## src/rtl/prog_loader_pkg.sv

```systemverilog
// Shared types and constants for the boot-time program loader.
package prog_loader_pkg;

  typedef enum logic [2:0] {
    ST_LEN_LO,
    ST_LEN_HI,
    ST_DATA,
    ST_DONE,
    ST_ERR
  } state_e;

  localparam int BYTES_PER_WORD = 4;
  localparam int WORD_W         = BYTES_PER_WORD * 8;
  localparam int LEN_W          = 16;

endpackage

```

## src/rtl/prog_loader_if.sv

```systemverilog
// Byte-stream input and instruction-memory write bus of the program loader.
interface prog_loader_if #(
  parameter int D_WIDTH = 32,
  parameter int A_WIDTH = 8
) ();

  logic               byte_valid;
  logic [7:0]         byte_data;
  logic               byte_ready;
  logic               mem_we;
  logic [A_WIDTH-1:0] mem_addr;
  logic [D_WIDTH-1:0] mem_wdata;

  modport master (
    input  byte_valid, byte_data,
    output byte_ready, mem_we, mem_addr, mem_wdata
  );

  modport slave (
    output byte_valid, byte_data,
    input  byte_ready, mem_we, mem_addr, mem_wdata
  );

endinterface

```

## src/rtl/prog_loader_byte_packer.sv

```systemverilog
// Packs accepted bytes little-endian into a 32-bit word; word/word_valid
// present the completed word combinationally on the 4th byte.
module byte_packer
  import prog_loader_pkg::*;
(
  input  logic              clk,
  input  logic              rst,
  input  logic              clear,
  input  logic              byte_en,
  input  logic [7:0]        byte_in,
  output logic              word_valid,
  output logic [WORD_W-1:0] word
);

  logic [1:0]        idx_q, idx_d;
  logic [WORD_W-1:0] word_q, word_d;

  always_comb begin
    idx_d  = idx_q;
    word_d = word_q;
    for (int i = 0; i < BYTES_PER_WORD; i++) begin
      if (idx_q == 2'(i)) word_d[i*8 +: 8] = byte_in;
    end
    if (clear) begin
      idx_d = '0;
    end else if (byte_en) begin
      idx_d = idx_q + 2'd1;
    end
  end

  assign word       = word_d;
  assign word_valid = byte_en && !clear && (idx_q == 2'(BYTES_PER_WORD - 1));

  always_ff @(posedge clk or negedge rst) begin
    if (!rst) idx_q <= '0;
    else      idx_q <= idx_d;
  end

  // Every byte lane is rewritten before word_valid, so stale contents never leak.
  always_ff @(posedge clk) begin
    if (byte_en && !clear) word_q <= word_d;
  end

endmodule

```

## src/rtl/prog_loader.sv

```systemverilog
// Parses a length-prefixed byte stream, writes the image to instruction
// memory and holds the core in reset until the last word has landed.
module prog_loader
  import prog_loader_pkg::*;
#(
  parameter int D_WIDTH = 32,
  parameter int A_WIDTH = 8
) (
  input  logic           clk,
  input  logic           rst,
  prog_loader_if.master  bus,
  input  logic           reload,
  output logic           cpu_rst,
  output logic           done,
  output logic           err
);

  localparam int unsigned CAP = 32'd1 << A_WIDTH;
  localparam logic [A_WIDTH:0] WIDX_ONE = {{A_WIDTH{1'b0}}, 1'b1};

  state_e             state_q, state_d;
  logic [7:0]         len_lo_q, len_lo_d;
  logic [LEN_W-1:0]   n_q, n_d;
  logic [A_WIDTH:0]   widx_q, widx_d;
  logic               mem_we_q, mem_we_d;
  logic [A_WIDTH-1:0] mem_addr_q, mem_addr_d;
  logic [D_WIDTH-1:0] mem_wdata_q, mem_wdata_d;
  logic               cpu_rst_q, cpu_rst_d;
  logic               done_q, done_d;
  logic               err_q, err_d;

  logic               byte_ready;
  logic               accept;
  logic [LEN_W-1:0]   len_full;
  logic               word_valid;
  logic [WORD_W-1:0]  word;

  assign byte_ready = (state_q != ST_DONE);
  assign accept     = bus.byte_valid && byte_ready;
  assign len_full   = {bus.byte_data, len_lo_q};

  byte_packer u_packer (
    .clk        (clk),
    .rst        (rst),
    .clear      (state_q != ST_DATA),
    .byte_en    (accept && (state_q == ST_DATA)),
    .byte_in    (bus.byte_data),
    .word_valid (word_valid),
    .word       (word)
  );

  always_comb begin
    state_d     = state_q;
    len_lo_d    = len_lo_q;
    n_d         = n_q;
    widx_d      = widx_q;
    mem_we_d    = 1'b0;
    mem_addr_d  = mem_addr_q;
    mem_wdata_d = mem_wdata_q;

    unique case (state_q)
      ST_LEN_LO: begin
        if (accept) begin
          len_lo_d = bus.byte_data;
          state_d  = ST_LEN_HI;
        end
      end
      ST_LEN_HI: begin
        if (accept) begin
          n_d    = len_full;
          widx_d = '0;
          if (len_full == '0)              state_d = ST_DONE;
          else if (32'(len_full) > CAP)    state_d = ST_ERR;
          else                             state_d = ST_DATA;
        end
      end
      ST_DATA: begin
        if (word_valid) begin
          mem_we_d    = 1'b1;
          mem_addr_d  = widx_q[A_WIDTH-1:0];
          mem_wdata_d = word;
          widx_d      = widx_q + WIDX_ONE;
          if (32'(widx_q) + 32'd1 == 32'(n_q)) state_d = ST_DONE;
        end
      end
      ST_DONE: begin
        if (reload) state_d = ST_LEN_LO;
      end
      ST_ERR: begin
        state_d = ST_ERR;
      end
      default: state_d = ST_LEN_LO;
    endcase

    // The core stays in reset for one cycle after entering DONE so the last write lands first.
    cpu_rst_d = !((state_q == ST_DONE) && (state_d == ST_DONE));
    done_d    = (state_d == ST_DONE);
    err_d     = (state_d == ST_ERR);
  end

  always_ff @(posedge clk or negedge rst) begin
    if (!rst) begin
      state_q     <= ST_LEN_LO;
      len_lo_q    <= '0;
      n_q         <= '0;
      widx_q      <= '0;
      mem_we_q    <= 1'b0;
      mem_addr_q  <= '0;
      mem_wdata_q <= '0;
      cpu_rst_q   <= 1'b1;
      done_q      <= 1'b0;
      err_q       <= 1'b0;
    end else begin
      state_q     <= state_d;
      len_lo_q    <= len_lo_d;
      n_q         <= n_d;
      widx_q      <= widx_d;
      mem_we_q    <= mem_we_d;
      mem_addr_q  <= mem_addr_d;
      mem_wdata_q <= mem_wdata_d;
      cpu_rst_q   <= cpu_rst_d;
      done_q      <= done_d;
      err_q       <= err_d;
    end
  end

  assign bus.byte_ready = byte_ready;
  assign bus.mem_we     = mem_we_q;
  assign bus.mem_addr   = mem_addr_q;
  assign bus.mem_wdata  = mem_wdata_q;
  assign cpu_rst        = cpu_rst_q;
  assign done           = done_q;
  assign err            = err_q;

endmodule

```

## src/flat_wrapper.sv

```systemverilog
// flat-port wrapper written by rule: the top's interface ports become plain ports
module prog_loader_flat import prog_loader_pkg::*;
#(
  parameter int D_WIDTH = 32,
  parameter int A_WIDTH = 8
)
  (clk, rst, reload, cpu_rst, done, err, bus_byte_valid, bus_byte_data, bus_byte_ready, bus_mem_we, bus_mem_addr, bus_mem_wdata);
  prog_loader_if #(.D_WIDTH(D_WIDTH), .A_WIDTH(A_WIDTH)) bus_i ();
  input  logic clk;
  input  logic rst;
  input  logic reload;
  output logic cpu_rst;
  output logic done;
  output logic err;
  input wire logic [$bits(bus_i.byte_valid)-1:0] bus_byte_valid;
  input wire logic [$bits(bus_i.byte_data)-1:0] bus_byte_data;
  output wire logic [$bits(bus_i.byte_ready)-1:0] bus_byte_ready;
  output wire logic [$bits(bus_i.mem_we)-1:0] bus_mem_we;
  output wire logic [$bits(bus_i.mem_addr)-1:0] bus_mem_addr;
  output wire logic [$bits(bus_i.mem_wdata)-1:0] bus_mem_wdata;
  assign bus_i.byte_valid = bus_byte_valid;
  assign bus_i.byte_data = bus_byte_data;
  assign bus_byte_ready = bus_i.byte_ready;
  assign bus_mem_we = bus_i.mem_we;
  assign bus_mem_addr = bus_i.mem_addr;
  assign bus_mem_wdata = bus_i.mem_wdata;
  prog_loader #(.D_WIDTH(D_WIDTH), .A_WIDTH(A_WIDTH)) u_core (.clk(clk), .rst(rst), .bus(bus_i), .reload(reload), .cpu_rst(cpu_rst), .done(done), .err(err));
endmodule
```

## config.mk

```make
export PLATFORM = asap7
export DESIGN_NAME = prog_loader_flat
export DESIGN_NICKNAME = d
export VERILOG_FILES = /design/src/rtl/prog_loader_pkg.sv /design/src/rtl/prog_loader_if.sv /design/src/rtl/prog_loader_byte_packer.sv /design/src/rtl/prog_loader.sv /design/src/flat_wrapper.sv
export SDC_FILE = /design/constraint.sdc
export NUM_CORES = 1
export LEC_CHECK = 0
export ABC_AREA = 1
export BUFFER_PORTS_ARGS = -buffer_cell BUFx3_ASAP7_75t_R
export CAP_MARGIN = 20
export CORE_MARGIN = 1
export CORE_UTILIZATION = 54
export CORNER = TC
export CTS_CLUSTER_SIZE = 12
export DETAILED_ROUTE_END_ITERATION = 10
export GPL_ROUTABILITY_DRIVEN = 0
export MAX_ROUTING_LAYER = M5
export PLACE_DENSITY = 0.8
export RECOVER_POWER = 25
export SLEW_MARGIN = 0
export SYNTH_ARGS = -nofsm -noshare
export SYNTH_HDL_FRONTEND = slang
export SYNTH_SLANG_ARGS = --single-unit
```

## constraint.sdc

```tcl
# times in ps, capacitances in fF
create_clock -name clk -period 275 [get_ports clk]
set_clock_uncertainty 10 [all_clocks]
set_input_delay 13.75 -clock clk [delete_from_list [all_inputs] [get_ports clk]]
set_output_delay 13.75 -clock clk [all_outputs]
set_load 2 [all_outputs]
```

Word-level counts from Yosys, hierarchy flattened
Index checks and enable logic that the tools add are counted.
{ "word_totals": {"regBits": 114, "latchBits": 0, "mem_bits_rw": 0, "mem_bits_ro": 0, "in_bits": 12, "n_memories": 0} }
{ "classes": {"add_sub_neg": 3, "mul": 0, "div_mod_pow": 0, "magnitude_cmp": 1, "n_eq_ne": 14, "shifts": 0, "n_mux": 19, "n_bitwise": 0, "n_reduce_logical": 16} }
{ "op_table": {"columns": ["cell", "n"], "rows": [
  ["32-bit by 16-bit == test with 1-bit output", 1],
  ["8-bit 2-to-1 mux", 4],
  ["3-bit 2-to-1 mux", 7],
  ["9-bit 2-to-1 mux", 2],
  ["9-bit one-hot mux with 2 select lines", 1],
  ["16-bit by 9-bit > comparator with 1-bit output (second input constant)", 1],
  ["16-bit zero test", 1],
  ["3-bit one-hot mux with 5 select lines", 1],
  ["9-bit by 1-bit adder with 10-bit output (second input constant)", 1],
  ["9-bit by 1-bit adder with 9-bit output (second input constant)", 1],
  ["3-bit by 2-bit == test with 1-bit output (second input constant)", 3],
  ["3-bit == test (second input constant)", 2],
  ["3-bit by 2-bit inequality test with 1-bit output (second input constant)", 2],
  ["2-bit AND reduction", 3],
  ["1-bit logical AND", 5],
  ["2-bit == test (second input constant)", 2],
  ["2-bit 2-to-1 mux", 2],
  ["2-bit nonzero test", 2],
  ["3-bit by 1-bit == test with 1-bit output (second input constant)", 1],
  ["3-bit zero test", 1],
  ["3-bit AND reduction", 1],
  ["2-bit by 1-bit adder with 2-bit output (second input constant)", 1],
  ["2-bit by 1-bit == test with 1-bit output (second input constant)", 1],
  ["1-bit zero test", 2],
  ["4 further kinds", 5]
]} }

Depth between registers and ports, before layout
Gate-level depths: netlist of the first run.
{ "depth": {"depth_word": 10, "depth_mapped": 11, "ltp_nobuf": 10} }

Hierarchy
Synthesis of the first run repeated with hierarchy kept, for this count alone.
{ "hier_totals": {"cells_unflattened": 642, "area_unflattened_um2": 87.363} }
{ "by_module_without_submodules": {"columns": ["module", "n_inst", "cells_per_inst", "area_each_um2", "seq_area_each_um2"], "rows": [
  ["prog_loader", 1, 401, 57.168, 29.947],
  ["byte_packer", 1, 241, 30.195, 10.089]
]} }

Worst setup path before layout of the first run
No wires, ideal clock.
{ "synth_timing": {"kind": "register to register", "start": "reg u_core.widx_q[1]", "end": "reg u_core.done_q (netlist: u_core.done)", "t_arrival_ps": 249.1, "t_required_ps": 242.0, "slack_ps": -7.1, "path_stages_with_launch": 9, "n_path_buf": 0, "synth_period_minus_slack_ps": 282.1, "path_cell_list": "DFFASRHQNx1 -> NOR3x2 -> XOR2x2 -> XNOR2x2 -> NOR2x1 -> NAND2x1 -> NOR2x1 -> NAND2x1 -> AOI21x1"} }
{ "synth_between": {"elab_chain_len": 6} }
{ "synth_lines": {"columns": ["element", "line", "text"], "rows": [
  ["from (decl)", "prog_loader.sv:24", "logic [A_WIDTH:0] widx_q, widx_d;"],
  ["from (signal assigned)", "prog_loader.sv:117", "widx_q <= widx_d;"],
  ["9-bit by 1-bit adder with 10-bit output", "prog_loader.sv:83", "if (32'(widx_q) + 32'd1 == 32'(n_q)) state_d = ST_DONE;"],
  ["32-bit by 16-bit == test with 1-bit output", "prog_loader.sv:83", null],
  ["3-bit 2-to-1 mux", "prog_loader.sv:83", null],
  ["3-bit 2-to-1 mux", "prog_loader.sv:78", "if (word_valid) begin"],
  ["3-bit one-hot mux with 5 select lines", "prog_loader.sv:61", "unique case (state_q)"],
  ["3-bit by 2-bit == test with 1-bit output", "prog_loader.sv:97", "done_d = (state_d == ST_DONE);"],
  ["via u_core.done_d", "prog_loader.sv:29", "logic done_q, done_d;"],
  ["to (signal assigned)", "prog_loader.sv:122", "done_q <= done_d;"],
  ["to (decl)", "prog_loader.sv:29", null]
]} }
The timed path passes the listed nets, and every way through them passes these cells.
A chain may end at the register's enable or synchronous reset.

Worst setup path in the final report of the first run
{ "layout_timing": {"start": "reg u_core.widx_q[0]", "end": "reg u_core.done_q (netlist: u_core.done)"} }
The elaborated chain is that of the path after synthesis.

==> results of run 1 <==
[tightest hold or removal path: stages]
cell and delay (ps):
BUFx2 15, BUFx3 23, INVx1 18, NAND2x1 11
OA21x2 17
[sequential cells by signal (all words and copies together) (netlist names)]
name and cells:
u_core.n_q 16, u_core.bus.mem_we 1, u_core.widx_q 9, u_core.bus.mem_addr 8
u_core.err 1, u_core.u_packer.idx_q 2, u_core.len_lo_q 8, u_core.u_packer.word_q 24
u_core.done 1, u_core.state_q 2, u_core.cpu_rst 1, u_core.bus.mem_wdata 32
[per-layer routing]
layer | vias up | GRT usage | part of all wire
M7 | - | - | 0
M6 | 0 | - | 0
M5 | 0 | 0.03061 | 0.034
M4 | 54 | 0.02031 | 0.096
M3 | 313 | 0.1851 | 0.50
M2 | 2748 | 0.2160 | 0.37
M1 | 2010 | - | -
[cell usage after synthesis, drive strengths merged]
master	n	area share
NOR2	97	0.11
INV	94	0.056
AO21	83	0.096
DFFASRHQN	81	0.40
NAND2	36	0.044
BUF	24	0.029
DFFHQN	24	0.092
OAI21	23	0.035
OR3	20	0.023
OA21	16	0.022
AND3	10	0.013
XOR2	8	0.017
AO32	7	0.011
AOI21	5	0.0077
AND2	4	0.0061
NAND3	4	0.010
NOR3	3	0.0081
AND4	2	0.0027
OR4	2	0.0027
XNOR2	2	0.0044
AOI211	1	0.0023
TIEHI	1	0.00058
[cell type report]
type,instances,area share
inverter,94,0.04590
tap,86,0.02713
clock inverter,2,0.001735
clock buffer,14,0.02114
multi-input combinational,323,0.3434
tie,81,0.03833
timing repair buffer,122,0.1145
sequential,105,0.4079
[power groups by stage]
stage	clock (mW)	combinational (mW)	sequential, mW
6_report	0.287	0.282	0.476
5_1_grt	0.305	0.295	0.479
4_1_cts	0.288	0.281	0.476
3_5_place_dp	0	0.253	0.488
3_3_place_gp	0	0.249	0.487
2_1_floorplan	0	0.213	0.483
[cell families (layout without fill, tap and decap cells)]
| family | count (synthesis) | count (layout) | share of synthesized area |
|---|---|---|---|
| and+or+nand+nor | 178 | 178 | 0.2232 |
| xor gates and xnor gates | 10 | 10 | 0.02171 |
| DFF | 105 | 105 | 0.4968 |
| buffers and inverters | 118 | 232 | 0.08434 |
| other | 1 | 81 | 0.0005764 |
| AOI/OAI and AO/OA | 135 | 135 | 0.1733 |
[cells in the final DEF (no fill, tap or decap), types with 3 or more instances in the layout]
cell type and count:
AND3x1 8, AO21x1 83, AO32x1 7, AOI21x1 5, BUFx2 39, BUFx3 76, BUFx4 9, BUFx6f 8
DFFASRHQNx1 81, DFFHQNx1 24, INVx1 89, INVx3 5, NAND2x1 33, NAND2x2 3, NAND3x1 3, NOR2x1 95
OA21x2 16, OAI21x1 23, OR3x1 20, TIEHIx1 81, XOR2x2 6
[worst paths after layout]
check	startpoint	end	depth (start not counted)
max	u_core.widx_q[0]	u_core.done	11
min	bus_byte_data[4]	u_core.bus.mem_wdata[28]	5
max reg2reg	u_core.widx_q[0]	u_core.done	11
min reg2reg	u_core.u_packer.word_q[21]	u_core.u_packer.word_q[21]	1
max in group asynchronous	rst	u_core.cpu_rst	5
min in group asynchronous	rst	u_core.n_q[2]	5
[through the flow]
| stage | power (mW) | instances | util | cell area [µm²] |
|---|---|---|---|---|
| 6_report | 1.045 | 827 | 0.6733 | 92.44 |
| 5_1_grt | 1.079 | 827 | 0.6733 | 92.44 |
| 4_1_cts | 1.044 | 826 | 0.6728 | 92.38 |
| 3_5_place_dp | 0.7408 | 776 | 0.6391 | 87.74 |
| 3_3_place_gp | 0.7367 | 776 | 0.6391 | 87.74 |
| 2_1_floorplan | 0.6955 | 627 | - | 79.39 |
[timing repair]
item | CTS | global route
endpoints found under the setup margin | 3 | 3
endpoints found under the hold margin | 128 | 0
gates resized for setup | 2 | 1
hold buffers | 34 | 0
setup buffers | 0 | 1
pin swaps | 7 | 1
==> impl_metrics.toml, run 1 <==
[sta]
min_period_ps = 279.7
achievable-frequency_mhz = 3575
final_max_slew_viol_count = 0
timing_hold_violations_final = 0
setup_slack_ps = -4.715
worst-slew-pin-transition_ps = 150.7
finish_stage_setup_viols = 2
min_period_over_period = 1.017
max_slew_margin = 0.5290
fin_setup_tns_ps = -8.141
rsz0062_at_grt = "true"
hold_ws_ps = 3.486

[placement]
detailedPlace.worstSlack_ps = -12.05
buffer_ports.inserted = 56
dp_hpwl_um = 1012

[clock_network]
htreeDepth = 3
worstSkewPairLatency_ps = 67
tritoncts_clock_tree = "done"
cts-buffers-inserted = 9
clock_tree.root_cell = "BUFx4"
cts_num_sinks = 105
cts.clk_slew.worst_paths_ps = 29
clockBufferDepth = 2

[critical_path]
worst-endpoint-required_ps = 315
critPathCaptureType = "flip-flop"
crit_family = "simple AND/OR/NAND/NOR gates"
cell_chain_critical_path = "BUFx6f, NOR3x2, INVx3, NOR2x2, NAND2x2, XOR2x1, NOR2x1, NAND2x1, NOR2x1, NAND2x1, AOI21x1"
ff2ff_setup_slack_ps = -5
cp_max_fo = 5
critical_path.n_buffers_inverters = 2
cpMaxStageDelayCell = "DFFASRHQNx1"
path_class = "flip-flop to flip-flop"
timing.critical_path.slowest_cell_delay_ps = 65
timing.critical_path.from_type = "flip-flop"
critPathArrivalTime_ps = 319

[die]
floorplan.rows = 43
floorplan.die_area_um2 = 191.9
die_width_um = 13.85
io-pin-count = 57
coreArea_um2 = 137.3
start_util = 0.5527
vertical_die_dimension_um = 13.85

[layout]
flow.area_growth_from_synthesis_pct = 21.81
drive_above_1_share = 0.2416
multi_input_area_um2 = 31.74
fillCellCount = 684
antenna_cells = 0
seq_area_um2 = 37.70
design.final.nets = 748

[power]
sequentialPowerShare = 0.455
p_per_cell_area_mw_per_mm2 = 11300
power.static_leakage_nw = 78.78
sw_frac_of_total = 0.3266
intPower_uw = 703.5
irDropWorstVdd_v = 0.004487
logic_pwr_share = 0.270
total_switching_power_uw = 341.2
p_clk_frac = 0.275

[routing]
post_drt_via_cell_ratio = 6.197
m2_length_um = 516
wl_m4_um = 134
routed-wl-m3_um = 700
drt_initial_violations = 124
ant_nets = 0
detail_route.wirelength_um = 1400
via_count = 5125
route.detailed.wl_per_inst_um = 1.693
dr.pass1.iters = 4
detail_route.drc_violations = 0

[synthesis]
yosys_register_bits = 105
yosysWarnings = 1
synthesis.instances = 547
syn_area_per_cell_um2 = 0.1387
synth.yosys.seq_area_share = 0.4968
yosysUniqueCellTypes = 34
synth_area_um2 = 75.89

[run_status]
run_status = "finished with violations"
violations = "setup timing"

[global_route]
pin_count_of_the_biggest_net_entering_global_routing = 40
grt_first_pass_wirelength_um = 2306
first_global_vias = 4836
gr-total-overflow = 0
global_route.usage.total = 0.1202

[hold_path]
worstHoldPathType = "input port to flip-flop"

[run]
max-cap-violations = 0
No activity file was read; power rests on OpenSTA's default activity.
==> inputs of run 2 (changes only) <==
--- a/config.mk
+++ b/config.mk
@@ -6,7 +6,7 @@
 export NUM_CORES = 1
 export LEC_CHECK = 0
 export ABC_AREA = 1
-export BUFFER_PORTS_ARGS = -buffer_cell BUFx3_ASAP7_75t_R
+export BUFFER_PORTS_ARGS = -buffer_cell BUFx2_ASAP7_75t_R
 export CAP_MARGIN = 20
 export CORE_MARGIN = 1
 export CORE_UTILIZATION = 54
==> impl_metrics.toml, run 2 (synthesis gave the netlist of run 1 again) <==
[layout]
layout_common_cells = "NOR2x1 (95), INVx1 (89), BUFx2 (89)"
final_cell_count_no_fill = 826
max_ffs_per_register = 32
drive_above_1_share = 0.2405
utilization = 0.6676
design.final.nets = 747
flow.area_growth_from_synthesis_pct = 20.79
layout.cells.most_common = "NOR2x1"
antenna_cells = 0
fillCellCount = 697
layout.cell_area.non_filler_um2 = 91.66

[die]
start_util = 0.5527
io-pin-count = 57
floorplan.die_area_um2 = 191.9
coreArea_um2 = 137.3
floorplan.rows = 43
vertical_die_dimension_um = 13.85
die_width_um = 13.85

[sta]
fin_setup_tns_ps = -0.1549
final_max_slew_viol_count = 0
min_period_ps = 275.2
achievable-frequency_mhz = 3634
max_slew_margin = 0.5039
rsz0062_at_grt = "true"
worst-slew-pin-transition_ps = 158.7
finish_stage_setup_viols = 1
timing_hold_violations_final = 0
setup_slack_ps = -0.1549
min_period_over_period = 1.001
hold_ws_ps = 3.277

[routing]
post_drt_via_cell_ratio = 6.304
drt_initial_violations = 133
m2_length_um = 507
dr.pass1.iters = 3
route.detailed.wl_per_inst_um = 1.699
wl_m4_um = 130
via_count = 5207
ant_nets = 0
routed-wl-m3_um = 716
detail_route.wirelength_um = 1403
detail_route.drc_violations = 0

[critical_path]
cpMaxStageDelayCell = "DFFASRHQNx1"
crit_family = "simple AND/OR/NAND/NOR gates"
path_class = "flip-flop to flip-flop"
critical_path.n_buffers_inverters = 1
cp_max_fo = 4
cell_chain_critical_path = "INVx1, NAND3x1, NOR2x1, NOR2x1, NAND2x1, OAI21x1, NOR2x1, NAND2x1, AOI21x1"
critPathCaptureType = "flip-flop"
critPathArrivalTime_ps = 315
timing.critical_path.mode_cell = "NOR2x1"
reg2reg_to = "u_core.done"
timing.critical_path.slowest_cell_delay_ps = 77
worst-endpoint-required_ps = 315
r2r_cells = 9
worst_r2r_startpoint = "u_core.widx_q[4]"
timing.critical_path.from_type = "flip-flop"
ff2ff_setup_slack_ps = -0.2

[placement]
placed_area_um2 = 87.01
buffer_ports.inserted = 56
dp_hpwl_um = 993.6
dpl.cell_count = 775

[clock_network]
clock_tree.root_cell = "BUFx4"
cts_num_sinks = 105
htreeDepth = 3
worstSkewPairLatency_ps = 67
cts-buffers-inserted = 9
cts.clk_slew.worst_paths_ps = 29
tritoncts_clock_tree = "done"
clockBufferDepth = 2

[hold_path]
min_delay_worst_endpoint = "u_core.n_q[11]"
worstHoldStart = "bus_byte_data[3]"
worstHoldPathType = "input port to flip-flop"
min_delay_path_depth = 4

[global_route]
pin_count_of_the_biggest_net_entering_global_routing = 40
grt_first_pass_wirelength_um = 2310
global_route.usage.total = 0.1204
gr-total-overflow = 0
first_global_vias = 4937

[power]
p_per_cell_area_mw_per_mm2 = 10760
power.static_leakage_nw = 76.08
irDropWorstVdd_v = 0.004495

[run]
max-cap-violations = 0

[run_status]
run_status = "finished with violations"
violations = "setup timing"
## run 2: cell types whose count changed in the layout (fill, tap and decap cells not counted)
cell,previous run,this run
BUFx3,76,22
INVx4,1,0
CKINVDCx8,0,1
BUFx24,1,0
BUFx12f,0,1
INVx3,5,4
BUFx6f,8,9
BUFx10,2,0
BUFx4f,1,6
BUFx2,39,89
## run 2: cell type report
type	count	area [µm²]	share of cell area
multi-input cells	323	31.74	0.3463
clock buffers	15	1.575	0.01718
repair buffers	121	10.03	0.1094
well taps	86	2.508	0.02736
tie cells	81	3.543	0.03865
inverters	94	4.491	0.04899
clock inverters	1	0.07290	0.0007953
flip-flops and latches	105	37.70	0.4113
## run 2: per-layer routing
| layer | part of all wire | up-vias | GRT usage |
|---|---|---|---|
| M7 | 0 | - | - |
| M3 | 0.51 | 311 | 0.1882 |
| M2 | 0.36 | 2836 | 0.2109 |
| M5 | 0.034 | 0 | 0.03360 |
| M1 | - | 2010 | - |
| M6 | 0 | 0 | - |
| M4 | 0.093 | 50 | 0.01970 |
## run 2: worst max-delay path by stage
stage,startpoint,end,slack [ps],depth (start not counted)
after floorplan,u_core.widx_q[1],u_core.done,-7,8
after global placement,u_core.widx_q[2],u_core.done,-6,9
after detailed placement,u_core.widx_q[2],u_core.done,-10,9
after CTS,u_core.widx_q[4],u_core.done,-2,8
after global routing,u_core.widx_q[4],u_core.done,-10,9
final,u_core.widx_q[4],u_core.done,-0.2,9
## run 2: metrics by stage
step,worst slack (ps),total power [mW]
floorplan,-7.132,0.6955
global placement,-5.628,0.7348
detailed placement,-10.13,0.7396
CTS,-1.814,0.9841
global route,-9.850,1.021
finish,-0.1549,0.9862
## run 2: timing repair
item                                    CTS  global route
gates resized for setup                   1            11
gates cloned                              0             0
endpoints found under the setup margin    9            32
pin swaps                                 1             9
endpoints found under the hold margin    76             3
hold buffers                             27             3
setup buffers                             1             4
## run 2: power by group
group | internal [mW] | switching, mW
sequential | 0.429 | 0.0464
clock | 0.0973 | 0.143
combinational | 0.126 | 0.144
## run 2: worst register-to-register path, delay by kind of cell, from the launching register on
| kind | cells | stage delay (ps) |
|---|---|---|
| compound gates | 2 | 29 |
| buf+inv | 1 | 35 |
| flops | 1 | 77 |
| simple gates | 6 | 108 |
